[config.mk]
export PLATFORM = asap7
export DESIGN_NAME = mem_arbiter
export DESIGN_NICKNAME = d
export VERILOG_FILES = /design/src/rtl/mem_pkg.sv /design/src/rtl/mem_size_unit.sv /design/src/rtl/mem_arbiter.sv
export SDC_FILE = /design/constraint.sdc
export NUM_CORES = 1
export LEC_CHECK = 0
export BUFFER_PORTS_ARGS = -buffer_cell BUFx2_ASAP7_75t_R
export CAP_MARGIN = 30
export CORE_MARGIN = 2
export CORE_UTILIZATION = 46
export CORNER = TC
export DETAILED_ROUTE_END_ITERATION = 6
export GPL_ROUTABILITY_DRIVEN = 1
export GPL_TIMING_DRIVEN = 0
export PLACE_DENSITY = 0.79
export SYNTH_ARGS = -nofsm -noshare
export SYNTH_HDL_FRONTEND = slang
export SYNTH_SLANG_ARGS = --single-unit
[constraint.sdc]
# times in ps, capacitances in fF
create_clock -name clk -period 230 [get_ports clk]
set_input_delay 34.5 -clock clk [delete_from_list [all_inputs] [get_ports clk]]
set_output_delay 34.5 -clock clk [all_outputs]
set_load 10 [all_outputs]
[src/rtl/mem_pkg.sv]
// Shared definitions for the RAM arbiter and its size/merge helper.
package mem_pkg;

    // Access size encodings; 2'b11 is handled as a word access.
    localparam logic [1:0] SIZE_BYTE = 2'b00;
    localparam logic [1:0] SIZE_HALF = 2'b01;
    localparam logic [1:0] SIZE_WORD = 2'b10;

    // Two requesters, so a one-bit port id.
    localparam int PORT_W = 1;
    typedef logic [PORT_W-1:0] port_id_t;

    // Arbiter sequencing: accept, touch the RAM, report completion.
    typedef enum logic [1:0] {
        ST_IDLE   = 2'd0,
        ST_ACCESS = 2'd1,
        ST_RESP   = 2'd2
    } arb_state_e;

endpackage

[src/rtl/mem_size_unit.sv]
// Size-dependent store merge and load extraction for a 32-bit RAM word
// whose byte 0 sits at [7:0]. Purely combinational so the CPU's
// load/store path can reuse it.
module mem_size_unit
    import mem_pkg::*;
#(
    parameter int N = 32
) (
    input  logic [1:0]   size_i,
    input  logic [N-1:0] wdata_i,
    input  logic [N-1:0] rdata_i,
    output logic [N-1:0] wmerge_o,
    output logic [N-1:0] rextract_o
);

    // Keep bytes outside the access size from the current RAM contents;
    // zero-extend narrow loads.
    always_comb begin
        wmerge_o   = wdata_i;
        rextract_o = rdata_i;
        case (size_i)
            SIZE_BYTE: begin
                wmerge_o   = {rdata_i[N-1:8], wdata_i[7:0]};
                rextract_o = {{(N-8){1'b0}}, rdata_i[7:0]};
            end
            SIZE_HALF: begin
                wmerge_o   = {rdata_i[N-1:16], wdata_i[15:0]};
                rextract_o = {{(N-16){1'b0}}, rdata_i[15:0]};
            end
            default: begin
                wmerge_o   = wdata_i;
                rextract_o = rdata_i;
            end
        endcase
    end

endmodule

[src/rtl/mem_arbiter.sv]
// Two-port round-robin arbiter and access sequencer for the shared RAM.
//
// Handshake: a request transfers on a cycle where req_valid_x and
// req_ready_x are both high. Ready is only ever raised in IDLE, for the
// single winning port, and is combinational from valid and state; a
// requester keeps valid and payload stable until it sees ready, and may
// drop valid beforehand without anything being captured. Completion is a
// one-cycle resp_valid_x pulse two cycles after the handshake, with no
// back-pressure. N must be 32.
module mem_arbiter
    import mem_pkg::*;
#(
    parameter int N = 32
) (
    input  logic         clk,
    input  logic         rst_n,

    input  logic         req_valid_0,
    output logic         req_ready_0,
    input  logic [N-1:0] req_addr_0,
    input  logic [N-1:0] req_wdata_0,
    input  logic         req_we_0,
    input  logic [1:0]   req_size_0,
    output logic         resp_valid_0,
    output logic [N-1:0] resp_rdata_0,

    input  logic         req_valid_1,
    output logic         req_ready_1,
    input  logic [N-1:0] req_addr_1,
    input  logic [N-1:0] req_wdata_1,
    input  logic         req_we_1,
    input  logic [1:0]   req_size_1,
    output logic         resp_valid_1,
    output logic [N-1:0] resp_rdata_1,

    output logic [N-1:0] mem_addr,
    output logic [N-1:0] mem_wdata,
    output logic         mem_we,
    input  logic [N-1:0] mem_rdata
);

    arb_state_e   state_q, state_d;
    port_id_t     last_grant_q, last_grant_d;
    port_id_t     cap_port_q, cap_port_d;
    logic [N-1:0] cap_addr_q, cap_addr_d;
    logic [N-1:0] cap_wdata_q, cap_wdata_d;
    logic         cap_we_q, cap_we_d;
    logic [1:0]   cap_size_q, cap_size_d;
    logic         mem_we_q, mem_we_d;
    logic [1:0]   resp_valid_q, resp_valid_d;
    logic [N-1:0] resp_rdata0_q, resp_rdata0_d;
    logic [N-1:0] resp_rdata1_q, resp_rdata1_d;

    port_id_t     winner;
    logic         handshake;
    logic [N-1:0] merged_word;
    logic [N-1:0] extracted_word;

    mem_size_unit #(.N(N)) u_size (
        .size_i     (cap_size_q),
        .wdata_i    (cap_wdata_q),
        .rdata_i    (mem_rdata),
        .wmerge_o   (merged_word),
        .rextract_o (extracted_word)
    );

    // Round-robin pick: a lone requester wins, a contested cycle goes to
    // the port that was not granted last.
    always_comb begin
        winner = 1'b0;
        if (req_valid_0 && req_valid_1) begin
            winner = ~last_grant_q;
        end else if (req_valid_1) begin
            winner = 1'b1;
        end
    end

    assign handshake   = (state_q == ST_IDLE) && (req_valid_0 || req_valid_1);
    assign req_ready_0 = handshake && (winner == 1'b0);
    assign req_ready_1 = handshake && (winner == 1'b1);

    // RAM port comes straight from captured/registered state; outside a
    // store access the write word is just the captured store data.
    assign mem_addr     = cap_addr_q;
    assign mem_we       = mem_we_q;
    assign mem_wdata    = mem_we_q ? merged_word : cap_wdata_q;
    assign resp_valid_0 = resp_valid_q[0];
    assign resp_valid_1 = resp_valid_q[1];
    assign resp_rdata_0 = resp_rdata0_q;
    assign resp_rdata_1 = resp_rdata1_q;

    // Next-state and next-output computation for the IDLE/ACCESS/RESP loop.
    always_comb begin
        state_d       = state_q;
        last_grant_d  = last_grant_q;
        cap_port_d    = cap_port_q;
        cap_addr_d    = cap_addr_q;
        cap_wdata_d   = cap_wdata_q;
        cap_we_d      = cap_we_q;
        cap_size_d    = cap_size_q;
        mem_we_d      = 1'b0;
        resp_valid_d  = 2'b00;
        resp_rdata0_d = resp_rdata0_q;
        resp_rdata1_d = resp_rdata1_q;
        case (state_q)
            ST_IDLE: begin
                if (handshake) begin
                    cap_port_d   = winner;
                    last_grant_d = winner;
                    if (winner == 1'b1) begin
                        cap_addr_d  = req_addr_1;
                        cap_wdata_d = req_wdata_1;
                        cap_we_d    = req_we_1;
                        cap_size_d  = req_size_1;
                        mem_we_d    = req_we_1;
                    end else begin
                        cap_addr_d  = req_addr_0;
                        cap_wdata_d = req_wdata_0;
                        cap_we_d    = req_we_0;
                        cap_size_d  = req_size_0;
                        mem_we_d    = req_we_0;
                    end
                    state_d = ST_ACCESS;
                end
            end
            ST_ACCESS: begin
                if (!cap_we_q) begin
                    if (cap_port_q == 1'b1) begin
                        resp_rdata1_d = extracted_word;
                    end else begin
                        resp_rdata0_d = extracted_word;
                    end
                end
                resp_valid_d[cap_port_q] = 1'b1;
                state_d = ST_RESP;
            end
            ST_RESP: begin
                state_d = ST_IDLE;
            end
            default: begin
                state_d = ST_IDLE;
            end
        endcase
    end

    // State register; reset drops any in-flight write and pending response.
    always_ff @(posedge clk or negedge rst_n) begin
        if (!rst_n) begin
            state_q       <= ST_IDLE;
            last_grant_q  <= 1'b1;
            cap_port_q    <= 1'b0;
            cap_addr_q    <= '0;
            cap_wdata_q   <= '0;
            cap_we_q      <= 1'b0;
            cap_size_q    <= 2'b00;
            mem_we_q      <= 1'b0;
            resp_valid_q  <= 2'b00;
            resp_rdata0_q <= '0;
            resp_rdata1_q <= '0;
        end else begin
            state_q       <= state_d;
            last_grant_q  <= last_grant_d;
            cap_port_q    <= cap_port_d;
            cap_addr_q    <= cap_addr_d;
            cap_wdata_q   <= cap_wdata_d;
            cap_we_q      <= cap_we_d;
            cap_size_q    <= cap_size_d;
            mem_we_q      <= mem_we_d;
            resp_valid_q  <= resp_valid_d;
            resp_rdata0_q <= resp_rdata0_d;
            resp_rdata1_q <= resp_rdata1_d;
        end
    end

endmodule

# Yosys cells after proc, flatten, opt, wreduce, memory -nomap -nowiden
# Cells that the tools add are included.
# Widths: inputs -> output; s select.
# word_totals
in_bits,170
word_cells,47
register_bits,138
# classes
n_reduce_logical,11
bitwise_logic,4
n_mux,16
n_eq_ne,3
order_cmp,2
# op_table
operator,n
$pmux 32 s2,2
$mux 32,3
$mux 1,6
$mux 2,3
$reduce_and 3->1,2
$logic_and 1x1->1,5
$eq 2x1->1 const B,2
$logic_not 2->1,2
$not 1->1,4
$pmux 2 s2,1
$lt 1x2->1 const B,1
$ne 2x2->1 const B,1
$reduce_and 2->1,1
$demux 1 s1,1
$ge 1x1->1 const B,1
$logic_or 1x1->1,1

# Logic depth before layout (Yosys ltp)
# Gate-level depths: netlist (run 1).
# logic_depth
depth_word,5
depth_mapped,6

# By module
# Synthesis (run 1) repeated with hierarchy kept, for this count alone.
# hier_totals
cells_unflattened,786
hier_area_um2,108.286
# by_module_without_submodules
mod,instances,cells_each,area_each_um2
mem_arbiter,1,688,99.436
mem_size_unit,1,98,8.850

# Worst setup path after synthesis (run 1)
# Ideal clock, no wire load.
# synth_timing
path_kind,register to output
startpoint,register mem_we_q (netlist: mem_we)
endpoint,output mem_wdata[10]
stages_incl_launch_ff,6
t_arrival_ps,259.4
setup_slack_ps,-63.9
required_ps,195.5
cell_sequence,DFFASRHQNx1 -> INVx1 -> AND2x2 -> BUFx3 -> NAND2x1 -> AO21x1
# synth_between
elab_chain_len,1
# synth_rtl
element,line_no,text
from (decl),mem_arbiter.sv:49,"logic mem_we_q, mem_we_d;"
from (signal assigned),mem_arbiter.sv:168,mem_we_q <= mem_we_d;
$mux 32,mem_arbiter.sv:86,assign mem_wdata = mem_we_q ? merged_word : cap_wdata_q;
to (decl),mem_arbiter.sv:37,"output logic [N-1:0] mem_wdata,"
# Every way passes these cells.

# Final worst setup path (run 1)
# layout_timing
startpoint,register mem_we_q (netlist: mem_we)
endpoint,output mem_wdata[15]
# Same word-level chain as after synthesis.

==> results of run 1 <==
## through the flow
| step | worst slack [ps] | cells |
|---|---|---|
| 5_1_grt | -115.2 | 1717 |
| 3_5_place_dp | -51.68 | 1209 |
| 6_report | -111.1 | 1717 |
| 4_1_cts | -96.54 | 1622 |
| 2_1_floorplan | -5.471 | 799 |
| 3_3_place_gp | -137.0 | 1207 |
## worst max-delay path, stage by stage (launching register included)
cell         delay, ps
DFFASRHQNx1         74
INVx3               16
AND2x4              30
BUFx6f              25
AND3x1              28
AO21x2              21
BUFx6f              23
## routing by layer
layer  wire length (µm)  track usage, %  vias up
M7                   16               0        -
M6                    6               0        9
M5                  443           7.186       13
M4                  834           6.434      342
M3                 2789           32.07     1774
M2                 1317           24.72     6237
M1                    -               -     3871
## power by group
group | leakage [nW] | internal [W] | switching, W | total [W]
Combinational | 159 | 0.00245 | 0.00281 | 0.00525
Clock | 7.19 | 0.000384 | 0.000332 | 0.000716
Sequential | 22.7 | 0.00114 | 0.000295 | 0.00144
Total | 189 | 0.00397 | 0.00343 | 0.00741
## registers in the layout (all words and copies together), names as in the netlist
name	count
resp_rdata_1	32
resp_rdata_0	32
mem_we	1
cap_port_q	1
mem_addr	32
last_grant_q	1
cap_wdata_q	32
cap_we_q	1
cap_size_q	2
resp_valid_q	2
state_q	2
## cells in the final DEF, fill, tap and decap left out
cell and n:
BUFx8 1, BUFx4f 6, AO222x2 1, AND4x1 1, NOR2x2 131, AND3x1 10
INVx5 5, OA21x2 2, INVx3 4, INVx4 2, AND2x4 1, NAND2x1 4
OR3x1 1, AND2x2 25, INVx6 1, INVx2 2, BUFx6f 146, TIEHIx1 138
BUFx4 2, AO21x1 65, NAND2x2 1, OA211x2 1, AO22x2 1, BUFx24 2
AND4x2 3, AO221x1 58, CKINVDCx5p33 1, BUFx10 18, AO21x2 23, NOR2x1 13
DFFASRHQNx1 138, AO221x2 8, INVx1 119, BUFx2 483, BUFx3 140, BUFx12f 54
## worst paths after layout
path,from,endpoint,slack (ps)
worst max-delay path,mem_we,mem_wdata[15],-111
worst min register to register,cap_port_q,resp_valid_q[0],73
worst min-delay path,req_addr_1[8],mem_addr[8],7
worst max register to register,state_q[1],cap_wdata_q[2],-42
min in group asynchronous,rst_n,last_grant_q,18
max in group asynchronous,rst_n,resp_rdata_1[13],98
## synthesized netlist by cell type
cell         instances
NOR2x1             144
BUFx3               13
TIEHIx1              1
BUFx6f               9
AND2x2              26
OA211x2              1
AO222x2              1
INVx1              123
OR3x1                1
AO221x1             58
DFFASRHQNx1        138
AND4x2               1
NAND2x1              5
AO221x2              8
AO21x1              88
BUFx12f              3
AND4x1               3
BUFx4f               1
OA21x2               2
AND3x1              10
BUFx2               25
AO22x2               1
## kinds of logic after synthesis
kind of cell,synth area share (%)
other,0.04478
AND/OR/NAND/NOR,17.09
flip-flops,53.55
buffers and inverters,10.81
AO/OA/AOI/OAI,18.51
## what timing repair did
action                                  CTS  global route
gates cloned                             18             5
hold endpoints to repair                178            21
setup buffers                           103            52
hold buffers                            271            42
endpoints found under the setup margin  265           268
pin swaps                                 9            13
gates resized for setup                 487           214
## area by class of cell
cell class / instances / area [µm²] / area share (%)
multi-input cells: 349 / 42.89 / 21.49
clock inverters: 11 / 1.239 / 0.6208
clock buffers: 21 / 4.024 / 2.016
well taps: 106 / 3.091 / 1.548
repair buffers: 791 / 75.61 / 37.88
flip-flops and latches: 138 / 52.31 / 26.21
tie cells: 138 / 6.036 / 3.024
plain buffers: 40 / 8.908 / 4.463
inverters: 123 / 5.497 / 2.754
==> summary.md, run 1 <==
| Metric | Value |
|---|---|
| Status | complete, but fails checks |
| Violations in the final reports | negative setup slack |
| Die ar. | ~340 µm² |
| Finished Cell Area | roughly 200 µm² |
| Syn Area/Cell | roughly 0.15 µm² |
| Rel. slew slack | approximately 28% |
| Crit Path Max Fanout | 5 |
| Core Area | 207.1 µm² |
| DR WL/cell | roughly 3.1 µm |
| Final Power | roughly 0.0074 W |
| Initial drt markers | slightly above 400 |
| Yosys reg bits | around 140 |
| Worst r2r path cells | 7 |
| Worst Skew | around 6.4 ps |
| Max clock buf depth | 2 |
| Hold WS | between 6 and 7 ps |
| RSZ-0062 raised after global routing | yes |
| CTS root buf | BUFx4 |
| Total number of vias | 12,250 |
| Setup_tns | -7001 ps |
| Placed instance area | approximately 130 µm² |
| Fmax | about 2900 MHz |
| Post-synthesis sequential area ratio | 53.55% |
| CP Launch Type | flip-flop |
| Setup ws final | -111.1 ps |
| Area leader, netlist | DFFASRHQNx1 |
| Critical path required time | just under 200 ps |
| First-pass GRT wire length | between 6000 and 7000 µm |
| Period utilisation layout | 148.3% |
| Clk slew on worst S/H paths | 19 ps |
| Worst slew pin tran | around 230 ps |
| Top cell type's share of synthesized area | approximately 54% |
| Power per cell area | ~37,000 mW/mm² |
| Remaining global-route overflow | 0 |
| Average vias per placed instance | between 7 and 8 |
| H-Tree Level Count | 4 |
| Area Overhead vs Synth | 104.3% |
| Vias in the first global route | ~10,000 |
| Endpoints failing setup | about 210 |
| Crit. End Element | output pin |
| Hold WC Path Type | primary input to flip-flop |
| CTS tree | built |
| # port buffers | 302 |
| Die X | 18.57 µm |
| Antenna Nets Post-Route | 0 |
| Die height | 18.57 µm |
| Ranking of synthesized cells by area | DFFASRHQNx1 (54%), NOR2x1 (13%), AO221x1 (8.7%) |
| Overall routing resource usage | roughly 14% |
| Post-synth cell types | 22 |
| Gp weighted congestion | about 0.6 |
| Starting Density | a little under half |
| Hold depth | 4 |
| Ports | 303 |
| Crit path DAT | around 310 ps |
| Fin. Hold Viols | 0 |
| Detailed-router iteration count before antenna repair | 4 |
| Slew Viols, Final | 0 |
| Nets | between 1,500 and 2,000 |
| Final core utilization | between 90 and 100% |
| Fraction of layout cells with a size suffix above 1 | between 60% and 70% |
| Mapped Area | approximately 98 µm² |
| Antenna diodes | 0 |
| Routed WL | around 5400 µm |
| Row count | 53 |
| CTS Buf Count | 17 |
| Dpl hpwl | 2281 µm |
| Largest net degree at the start of global routing | 51 |
| Crit Path Category | flip-flop to output pin |
| Clock sink count | between 100 and 150 |
| DR DRC count | 0 |
| Final-layout fill cell count | between 300 and 400 |
| Mapped Cells | between 600 and 700 |
| Maximum VDD drop | about 15 mV |
| Leakage power | 188.9 nW |
| Clk Latency, worst-skew pair | about 86 ps |
| Ys Warns | 1 |
| Tmin final | 341.1 ps |
| Max Cap Viol | 0 |
No activity file was read; power rests on OpenSTA's default activity.
==> inputs of run 2 (changes only) <==
Settings changed: RECOVER_POWER set to 50, TNS_END_PERCENT set to 50.
==> run 2 against run 1 <==
  * Sequential power is 6% higher
  * Non-clock buffer count is 120 lower
  * Via count is 10% lower
  * The flow still finishes with violations (negative setup slack)
  * Clock skew is 1.1 ps lower
  * Power is 8.2% lower
  * First-iteration DRC count is 2.7% higher
  * Maximum frequency is 3.4% higher
==> summary.md, run 2 (synthesis gave the netlist of run 1 again) <==
| Metric | Value |
|---|---|
| Antenna diodes | 0 (unchanged) |
| Routed WL | 4611 µm (-15%) |
| Critical path required time | 196 ps (about the same) |
| Clk Latency, worst-skew pair | 85 ps (about the same) |
| Gp weighted congestion | 0.5846 (about the same) |
| Nets | 1,648 (-6.8%) |
| CP Cell Sequence | INVx3 -> AND2x4 -> BUFx12f -> NAND2x2 -> AO21x2 -> BUFx6f |
| Endpoints failing setup | 258 (+22%) |
| Setup ws final | -99.72 ps (+11.35 ps) |
| Area Overhead vs Synth | 91.13% |
| Starting Density | 47.17% (unchanged) |
| Tmin final | 329.7 ps (-11.35 ps) |
| Slowest CP cell | DFFASRHQNx1 |
| Slew Viols, Final | 0 (unchanged) |
| Ports | 303 (unchanged) |
| CTS Buf Count | 17 (unchanged) |
| Final Power | 0.006803 W (-8.2%) |
| Status | complete, but fails checks |
| Period utilisation layout | 143.4% (-4.9 points) |
| Power per cell area | 36,440 mW/mm² (-1.8%) |
| Average vias per placed instance | 6.866 (-3.7%) |
| Row count | 53 (unchanged) |
| Fmax | 3033 MHz (+3.4%) |
| Vias in the first global route | 9,678 (-7.8%) |
| DR DRC count | 0 (unchanged) |
| Crit Path Max Fanout | 8 (+3) |
| Largest net degree at the start of global routing | 58 (+14%) |
| Hold WC Path Type | primary input to flip-flop |
| Fin. Hold Viols | 0 (unchanged) |
| Commonest cells after routing, fill and taps aside | BUFx2 (484), BUFx6f (152), DFFASRHQNx1 (138), TIEHIx1 (138), INVx1 (118) |
| CP Launch Type | flip-flop |
| Rel. slew slack | 19.09% (-8.4 points) |
| Fraction of layout cells with a size suffix above 1 | 61.77% (-4.3 points) |
| M4 Wirelength | 672 µm (-19%) |
| DR WL/cell | 2.887 µm (-8.3%) |
| Crit Path Category | flip-flop to output pin |
| Routed wl M3 | 2377 µm (-15%) |
| Crit path DAT | 295 ps (-11 ps) |
| RSZ-0062 raised after global routing | yes |
| Crit. End Element | output pin |
| Die ar. | 344.9 µm² (unchanged) |
| Leakage power | 170.3 nW (-9.8%) |
| Total number of vias | 10,970 (-10%) |
| CTS tree | built |
| R2r setup slk | -56 ps (-14 ps) |
| Most common cell after layout, fill and taps aside | BUFx2 |
| H-Tree Level Count | 4 (unchanged) |
| Core Area | 207.1 µm² (unchanged) |
| Violations in the final reports | negative setup slack |
| CTS root buf | BUFx4 |
| Dpl hpwl | 2314 µm (+1.5%) |
| Die X | 18.57 µm (unchanged) |
| Initial drt markers | 417 (+2.7%) |
| Clk slew on worst S/H paths | 16 ps (-3 ps) |
| Buffer and inverter count on the worst path | 3 (unchanged) |
| Critical Path Max Stage Delay | 70 ps (-3 ps) |
| Detailed-router iteration count before antenna repair | 4 (unchanged) |
| Antenna Nets Post-Route | 0 (unchanged) |
| Worst slew pin tran | 258.9 ps (+27.02 ps) |
| Max clock buf depth | 2 (unchanged) |
| # port buffers | 302 (unchanged) |
| WL M2 | 1224 µm (-7.1%) |
| Remaining global-route overflow | 0 (unchanged) |
| Die height | 18.57 µm (unchanged) |
| Clock sink count | 138 (unchanged) |
| CP top delay family | flip-flops |
| Maximum VDD drop | 14.45 mV (-1.3%) |
| First-pass GRT wire length | 5822 µm (-5.4%) |
| Overall routing resource usage | 13.67% (-0.77 points) |
| Max Cap Viol | 0 (unchanged) |
| Final-layout fill cell count | 583 (+74%) |
| Final core utilization | 90.16% (-6.2 points) |
| Worst Skew | 5.285 ps (-1.127 ps) |
## run 2: changes by cell type in the layout (fill, tap and decap cells not counted), sizes merged
cell  previous run  this run
BUF            852       731
INV            133       134
## run 2: final timing paths
check                        startpoint               to  cells after the start
max                              mem_we    mem_wdata[10]                      6
min                        mem_rdata[4]  resp_rdata_1[4]                      4
max reg2reg                last_grant_q      mem_addr[2]                      8
min reg2reg                  cap_port_q  resp_valid_q[0]                      1
max in group asynchronous         rst_n     last_grant_q                      4
min in group asynchronous         rst_n      mem_addr[7]                      4
## run 2: tightest hold or removal path: stages
cell,delay [ps]
BUFx2,15
BUFx2,17
BUFx2,18
AO21x1,19
## run 2: cell type report
class / count / area (µm²) / area share (%)
multi-input cells: 349 / 41.49 / 22.22
repair buffers: 671 / 64.11 / 34.34
tie cells: 138 / 6.036 / 3.233
clock inverters: 12 / 1.298 / 0.6950
well taps: 106 / 3.091 / 1.655
flip-flops and latches: 138 / 52.31 / 28.02
clock buffers: 20 / 3.820 / 2.046
inverters: 123 / 5.468 / 2.928
plain buffers: 40 / 9.083 / 4.865
## run 2: what timing repair did
action | CTS | global route
gates resized for setup | 586 | 106
pin swaps | 21 | 6
setup endpoints to repair | 265 | 267
hold buffers | 257 | 55
setup buffers | 29 | 7
cloned | 19 | 4
endpoints found under the hold margin | 168 | 28
## run 2: per-layer routing
metal	track usage [%]	share of wire [%]
M2	24.43	27
M3	30.11	52
M4	6.716	15
M5	5.326	7.3
M6	0	0
M7	0	0
## run 2: power breakdown
| part | total, W | switching (W) | leakage (nW) | internal, W |
|---|---|---|---|---|
| Combinational | 0.00459 | 0.00251 | 141 | 0.00208 |
| Clock | 0.000693 | 0.000326 | 6.94 | 0.000367 |
| Sequential | 0.00152 | 0.000375 | 22.7 | 0.00115 |
## run 2: metrics by stage
stage | worst slack [ps] | std cells | hold WS, ps | cell area (µm²) | setup TNS, ps
2_1_floorplan | -5.471 | 799 | 7.832 | 104.4 | -150.6
3_3_place_gp | -145.5 | 1207 | 59.38 | 129.5 | -7963
3_5_place_dp | -50.50 | 1209 | 53.96 | 130.4 | -1934
5_1_grt | -108.6 | 1597 | 0.4311 | 186.7 | -9322
4_1_cts | -94.89 | 1536 | -24.99 | 177.8 | -4663
6_report | -99.72 | 1597 | 4.478 | 186.7 | -8050
==> inputs of run 3 (changes only) <==
Settings changed: CORE_MARGIN 2 to unset.
==> run 3 against run 2 <==
  * The run still ends with negative setup slack unresolved
  * Worst setup slack better by 0.99 ps
  * Non-clock buffer count decreased by 3
  * Maximum frequency rose by 0.30%
  * Sequential cell count unchanged
  * Clock power is 1% lower
  * Routed wire length shrank 11%
  * Critical path depth decreased by 1
  * Sequential power about the same
  * Die area is 20% lower
  * Utilization shrank 2.4 points
  * Combinational power is 5.0% lower
  * Largest cell class unchanged
  * Largest power group unchanged
==> summary.md, run 3 (synthesis gave the netlist of run 1 again) <==
| Metric | Value |
|---|---|
| Status | complete, but fails checks |
| Violations in the final reports | negative setup slack |
| Endpoints failing setup | 248 (-3.9%) |
| Hold WS | 6.256 ps (+1.778 ps) |
| Vias in the first global route | 9,829 (+1.6%) |
| Critical Path Max Stage Delay | 73 ps (+2 ps) |
| Slew Viols, Final | 0 (unchanged) |
| Initial drt markers | 278 (-33%) |
| Die X | 16.57 µm (-11%) |
| Power per cell area | 35,830 mW/mm² (-1.7%) |
| Row count | 53 (unchanged) |
| Worst slew pin tran | 295.0 ps (+36.09 ps) |
| Area Overhead vs Synth | 86.81% |
| Max Cap Viol | 0 (unchanged) |
| DR WL/cell | 2.580 µm (-11%) |
| Routed WL | 4113 µm (-11%) |
| Leakage power | 164.6 nW (-3.4%) |
| Post-Place Worst Slack | -52.88 ps (-2.381 ps) |
| Period utilisation layout | 142.9% (-0.43 points) |
| RSZ-0062 raised after global routing | yes |
| Nets | 1,645 (-0.18%) |
| Worst r2r path cells | 9 (+1) |
| Core Area | 207.9 µm² (+0.37%) |
| Area of the multi-input gates | 39.45 µm² (-4.9%) |
| End of the worst register-to-register path | cap_wdata_q[26] |
| Setup ws final | -98.72 ps (+0.9942 ps) |
| Clock sink count | 138 (unchanged) |
| Crit path DAT | 294 ps (about the same) |
| Antenna Nets Post-Route | 0 (unchanged) |
| Remaining global-route overflow | 0 (unchanged) |
| Hold Startpoint | req_wdata_1[7] |
| Clk slew on worst S/H paths | 17 ps (about the same) |
| CTS tree | built |
| Fin. Hold Viols | 0 (unchanged) |
| # port buffers | 302 (unchanged) |
| CTS root buf | BUFx4 |
| First-pass GRT wire length | 5359 µm (-8.0%) |
| Crit Path Category | flip-flop to output pin |
| CTS Buf Count | 17 (unchanged) |
| Hold depth | 4 (unchanged) |
| Maximum VDD drop | 12.76 mV (-12%) |
| Tmin final | 328.7 ps (-0.9942 ps) |
| Most common cell after layout, fill and taps aside | BUFx2 |
| Critical path required time | 196 ps (about the same) |
| Commonest cells after routing, fill and taps aside | BUFx2 (486), DFFASRHQNx1 (138), TIEHIx1 (138), BUFx6f (135), INVx1 (120) |
| CP Launch Type | flip-flop |
| Die ar. | 274.6 µm² (-20%) |
| Gp weighted congestion | 0.5844 (about the same) |
| CP Cell Sequence | AND2x4 -> BUFx12f -> NAND2x2 -> AO21x2 -> BUFx6f |
| Reg area | 52.31 µm² (unchanged) |
| Slowest CP cell | DFFASRHQNx1 |
| R2r setup slk | -49 ps (+6 ps) |
| Hold WC Path Type | primary input to flip-flop |
| Hold Path Sink | cap_wdata_q[7] |
| Largest net degree at the start of global routing | 63 (+8.6%) |
| Clk Latency, worst-skew pair | 84 ps (about the same) |
| H-Tree Level Count | 4 (unchanged) |
| Rel. slew slack | 7.816% (-11 points) |
| Detailed-router iteration count before antenna repair | 5 (+1) |
| Final-layout fill cell count | 617 (+5.8%) |
| Total number of vias | 10,740 (-2.1%) |
| Worst Skew | 5.492 ps (+0.2077 ps) |
| Average vias per placed instance | 6.738 (-1.9%) |
| Crit. End Element | output pin |
| Starting Density | 46.99% (-0.18 points) |
| Dpl hpwl | 1988 µm (-14%) |
| Max clock buf depth | 2 (unchanged) |
| Crit Path Max Fanout | 8 (unchanged) |
| Overall routing resource usage | 15.53% (+1.9 points) |
| DR DRC count | 0 (unchanged) |
| R2r startpoint | last_grant_q |
| Fmax | 3042 MHz (+0.30%) |
| Antenna diodes | 0 (unchanged) |
| Fraction of layout cells with a size suffix above 1 | 59.21% (-2.6 points) |
| Ports | 303 (unchanged) |
| Die height | 16.57 µm (-11%) |
run 3: area by class of cell:
cell class	instances	share of cell area, %
buffer	41	4.714
clock buffer	20	2.093
clock inverter	12	0.6072
inverter	123	2.988
multi-input combinational	349	21.62
sequential	138	28.67
tap	106	1.694
tie	138	3.308
timing repair buffer	667	34.31
run 3: worst max path at each step:
| stage | start | end | slack, ps | cells after the start |
|---|---|---|---|---|
| 3_3_place_gp | rst_n | last_grant_q | -141 | 1 |
| 3_5_place_dp | cap_size_q[1] | mem_wdata[23] | -53 | 5 |
| 4_1_cts | mem_we | mem_wdata[27] | -93 | 6 |
| 6_report | cap_size_q[1] | mem_wdata[12] | -99 | 5 |
| 2_1_floorplan | mem_we | mem_wdata[10] | -5 | 5 |
| 5_1_grt | cap_size_q[1] | mem_wdata[12] | -106 | 5 |
run 3: per-layer routing:
metal | vias up | wire length, µm | track usage (%)
M1 | 3625 | - | -
M2 | 5554 | 1072 | 28.74
M3 | 1278 | 2224 | 33.94
M4 | 283 | 543 | 6.429
M5 | 0 | 273 | 6.729
M6 | 0 | 0 | 0
M7 | - | 0 | 0
run 3: per-stage QoR:
step	total power [W]	setup TNS, ps	area [µm²]	utilization (%)	cells
5_1_grt	0.006646	-8376	182.5	87.79	1594
6_report	0.006539	-7209	182.5	87.79	1594
3_5_place_dp	0.004495	-1936	130.4	62.73	1209
2_1_floorplan	0.003875	-150.6	104.4	-	799
3_3_place_gp	0.004473	-7917	129.5	62.30	1207
4_1_cts	0.006044	-5001	172.0	82.75	1531
run 3: repair_timing:
| action | in CTS | in global routing |
|---|---|---|
| gates cloned | 15 | 4 |
| hold endpoints to repair | 150 | 27 |
| pin swaps | 39 | 43 |
| gates resized for setup | 404 | 203 |
| endpoints found under the setup margin | 265 | 266 |
| hold buffers | 257 | 54 |
| setup buffers | 28 | 7 |
run 3: worst max-delay path, delay by kind of cell, from the launching register on:
kind                   cells  cell delay (ps)
DFF                        1               73
and+or+nand+nor            2               58
buffers and inverters      2               44
AOI/OAI and AO/OA          1               30
run 3: report_power, final:
| part | leakage [nW] | switching [W] | internal, W |
|---|---|---|---|
| Sequential | 22.7 | 0.000342 | 0.00115 |
| Clock | 6.97 | 0.000318 | 0.000368 |
| Combinational | 135 | 0.00240 | 0.00196 |
| Total | 165 | 0.00306 | 0.00348 |
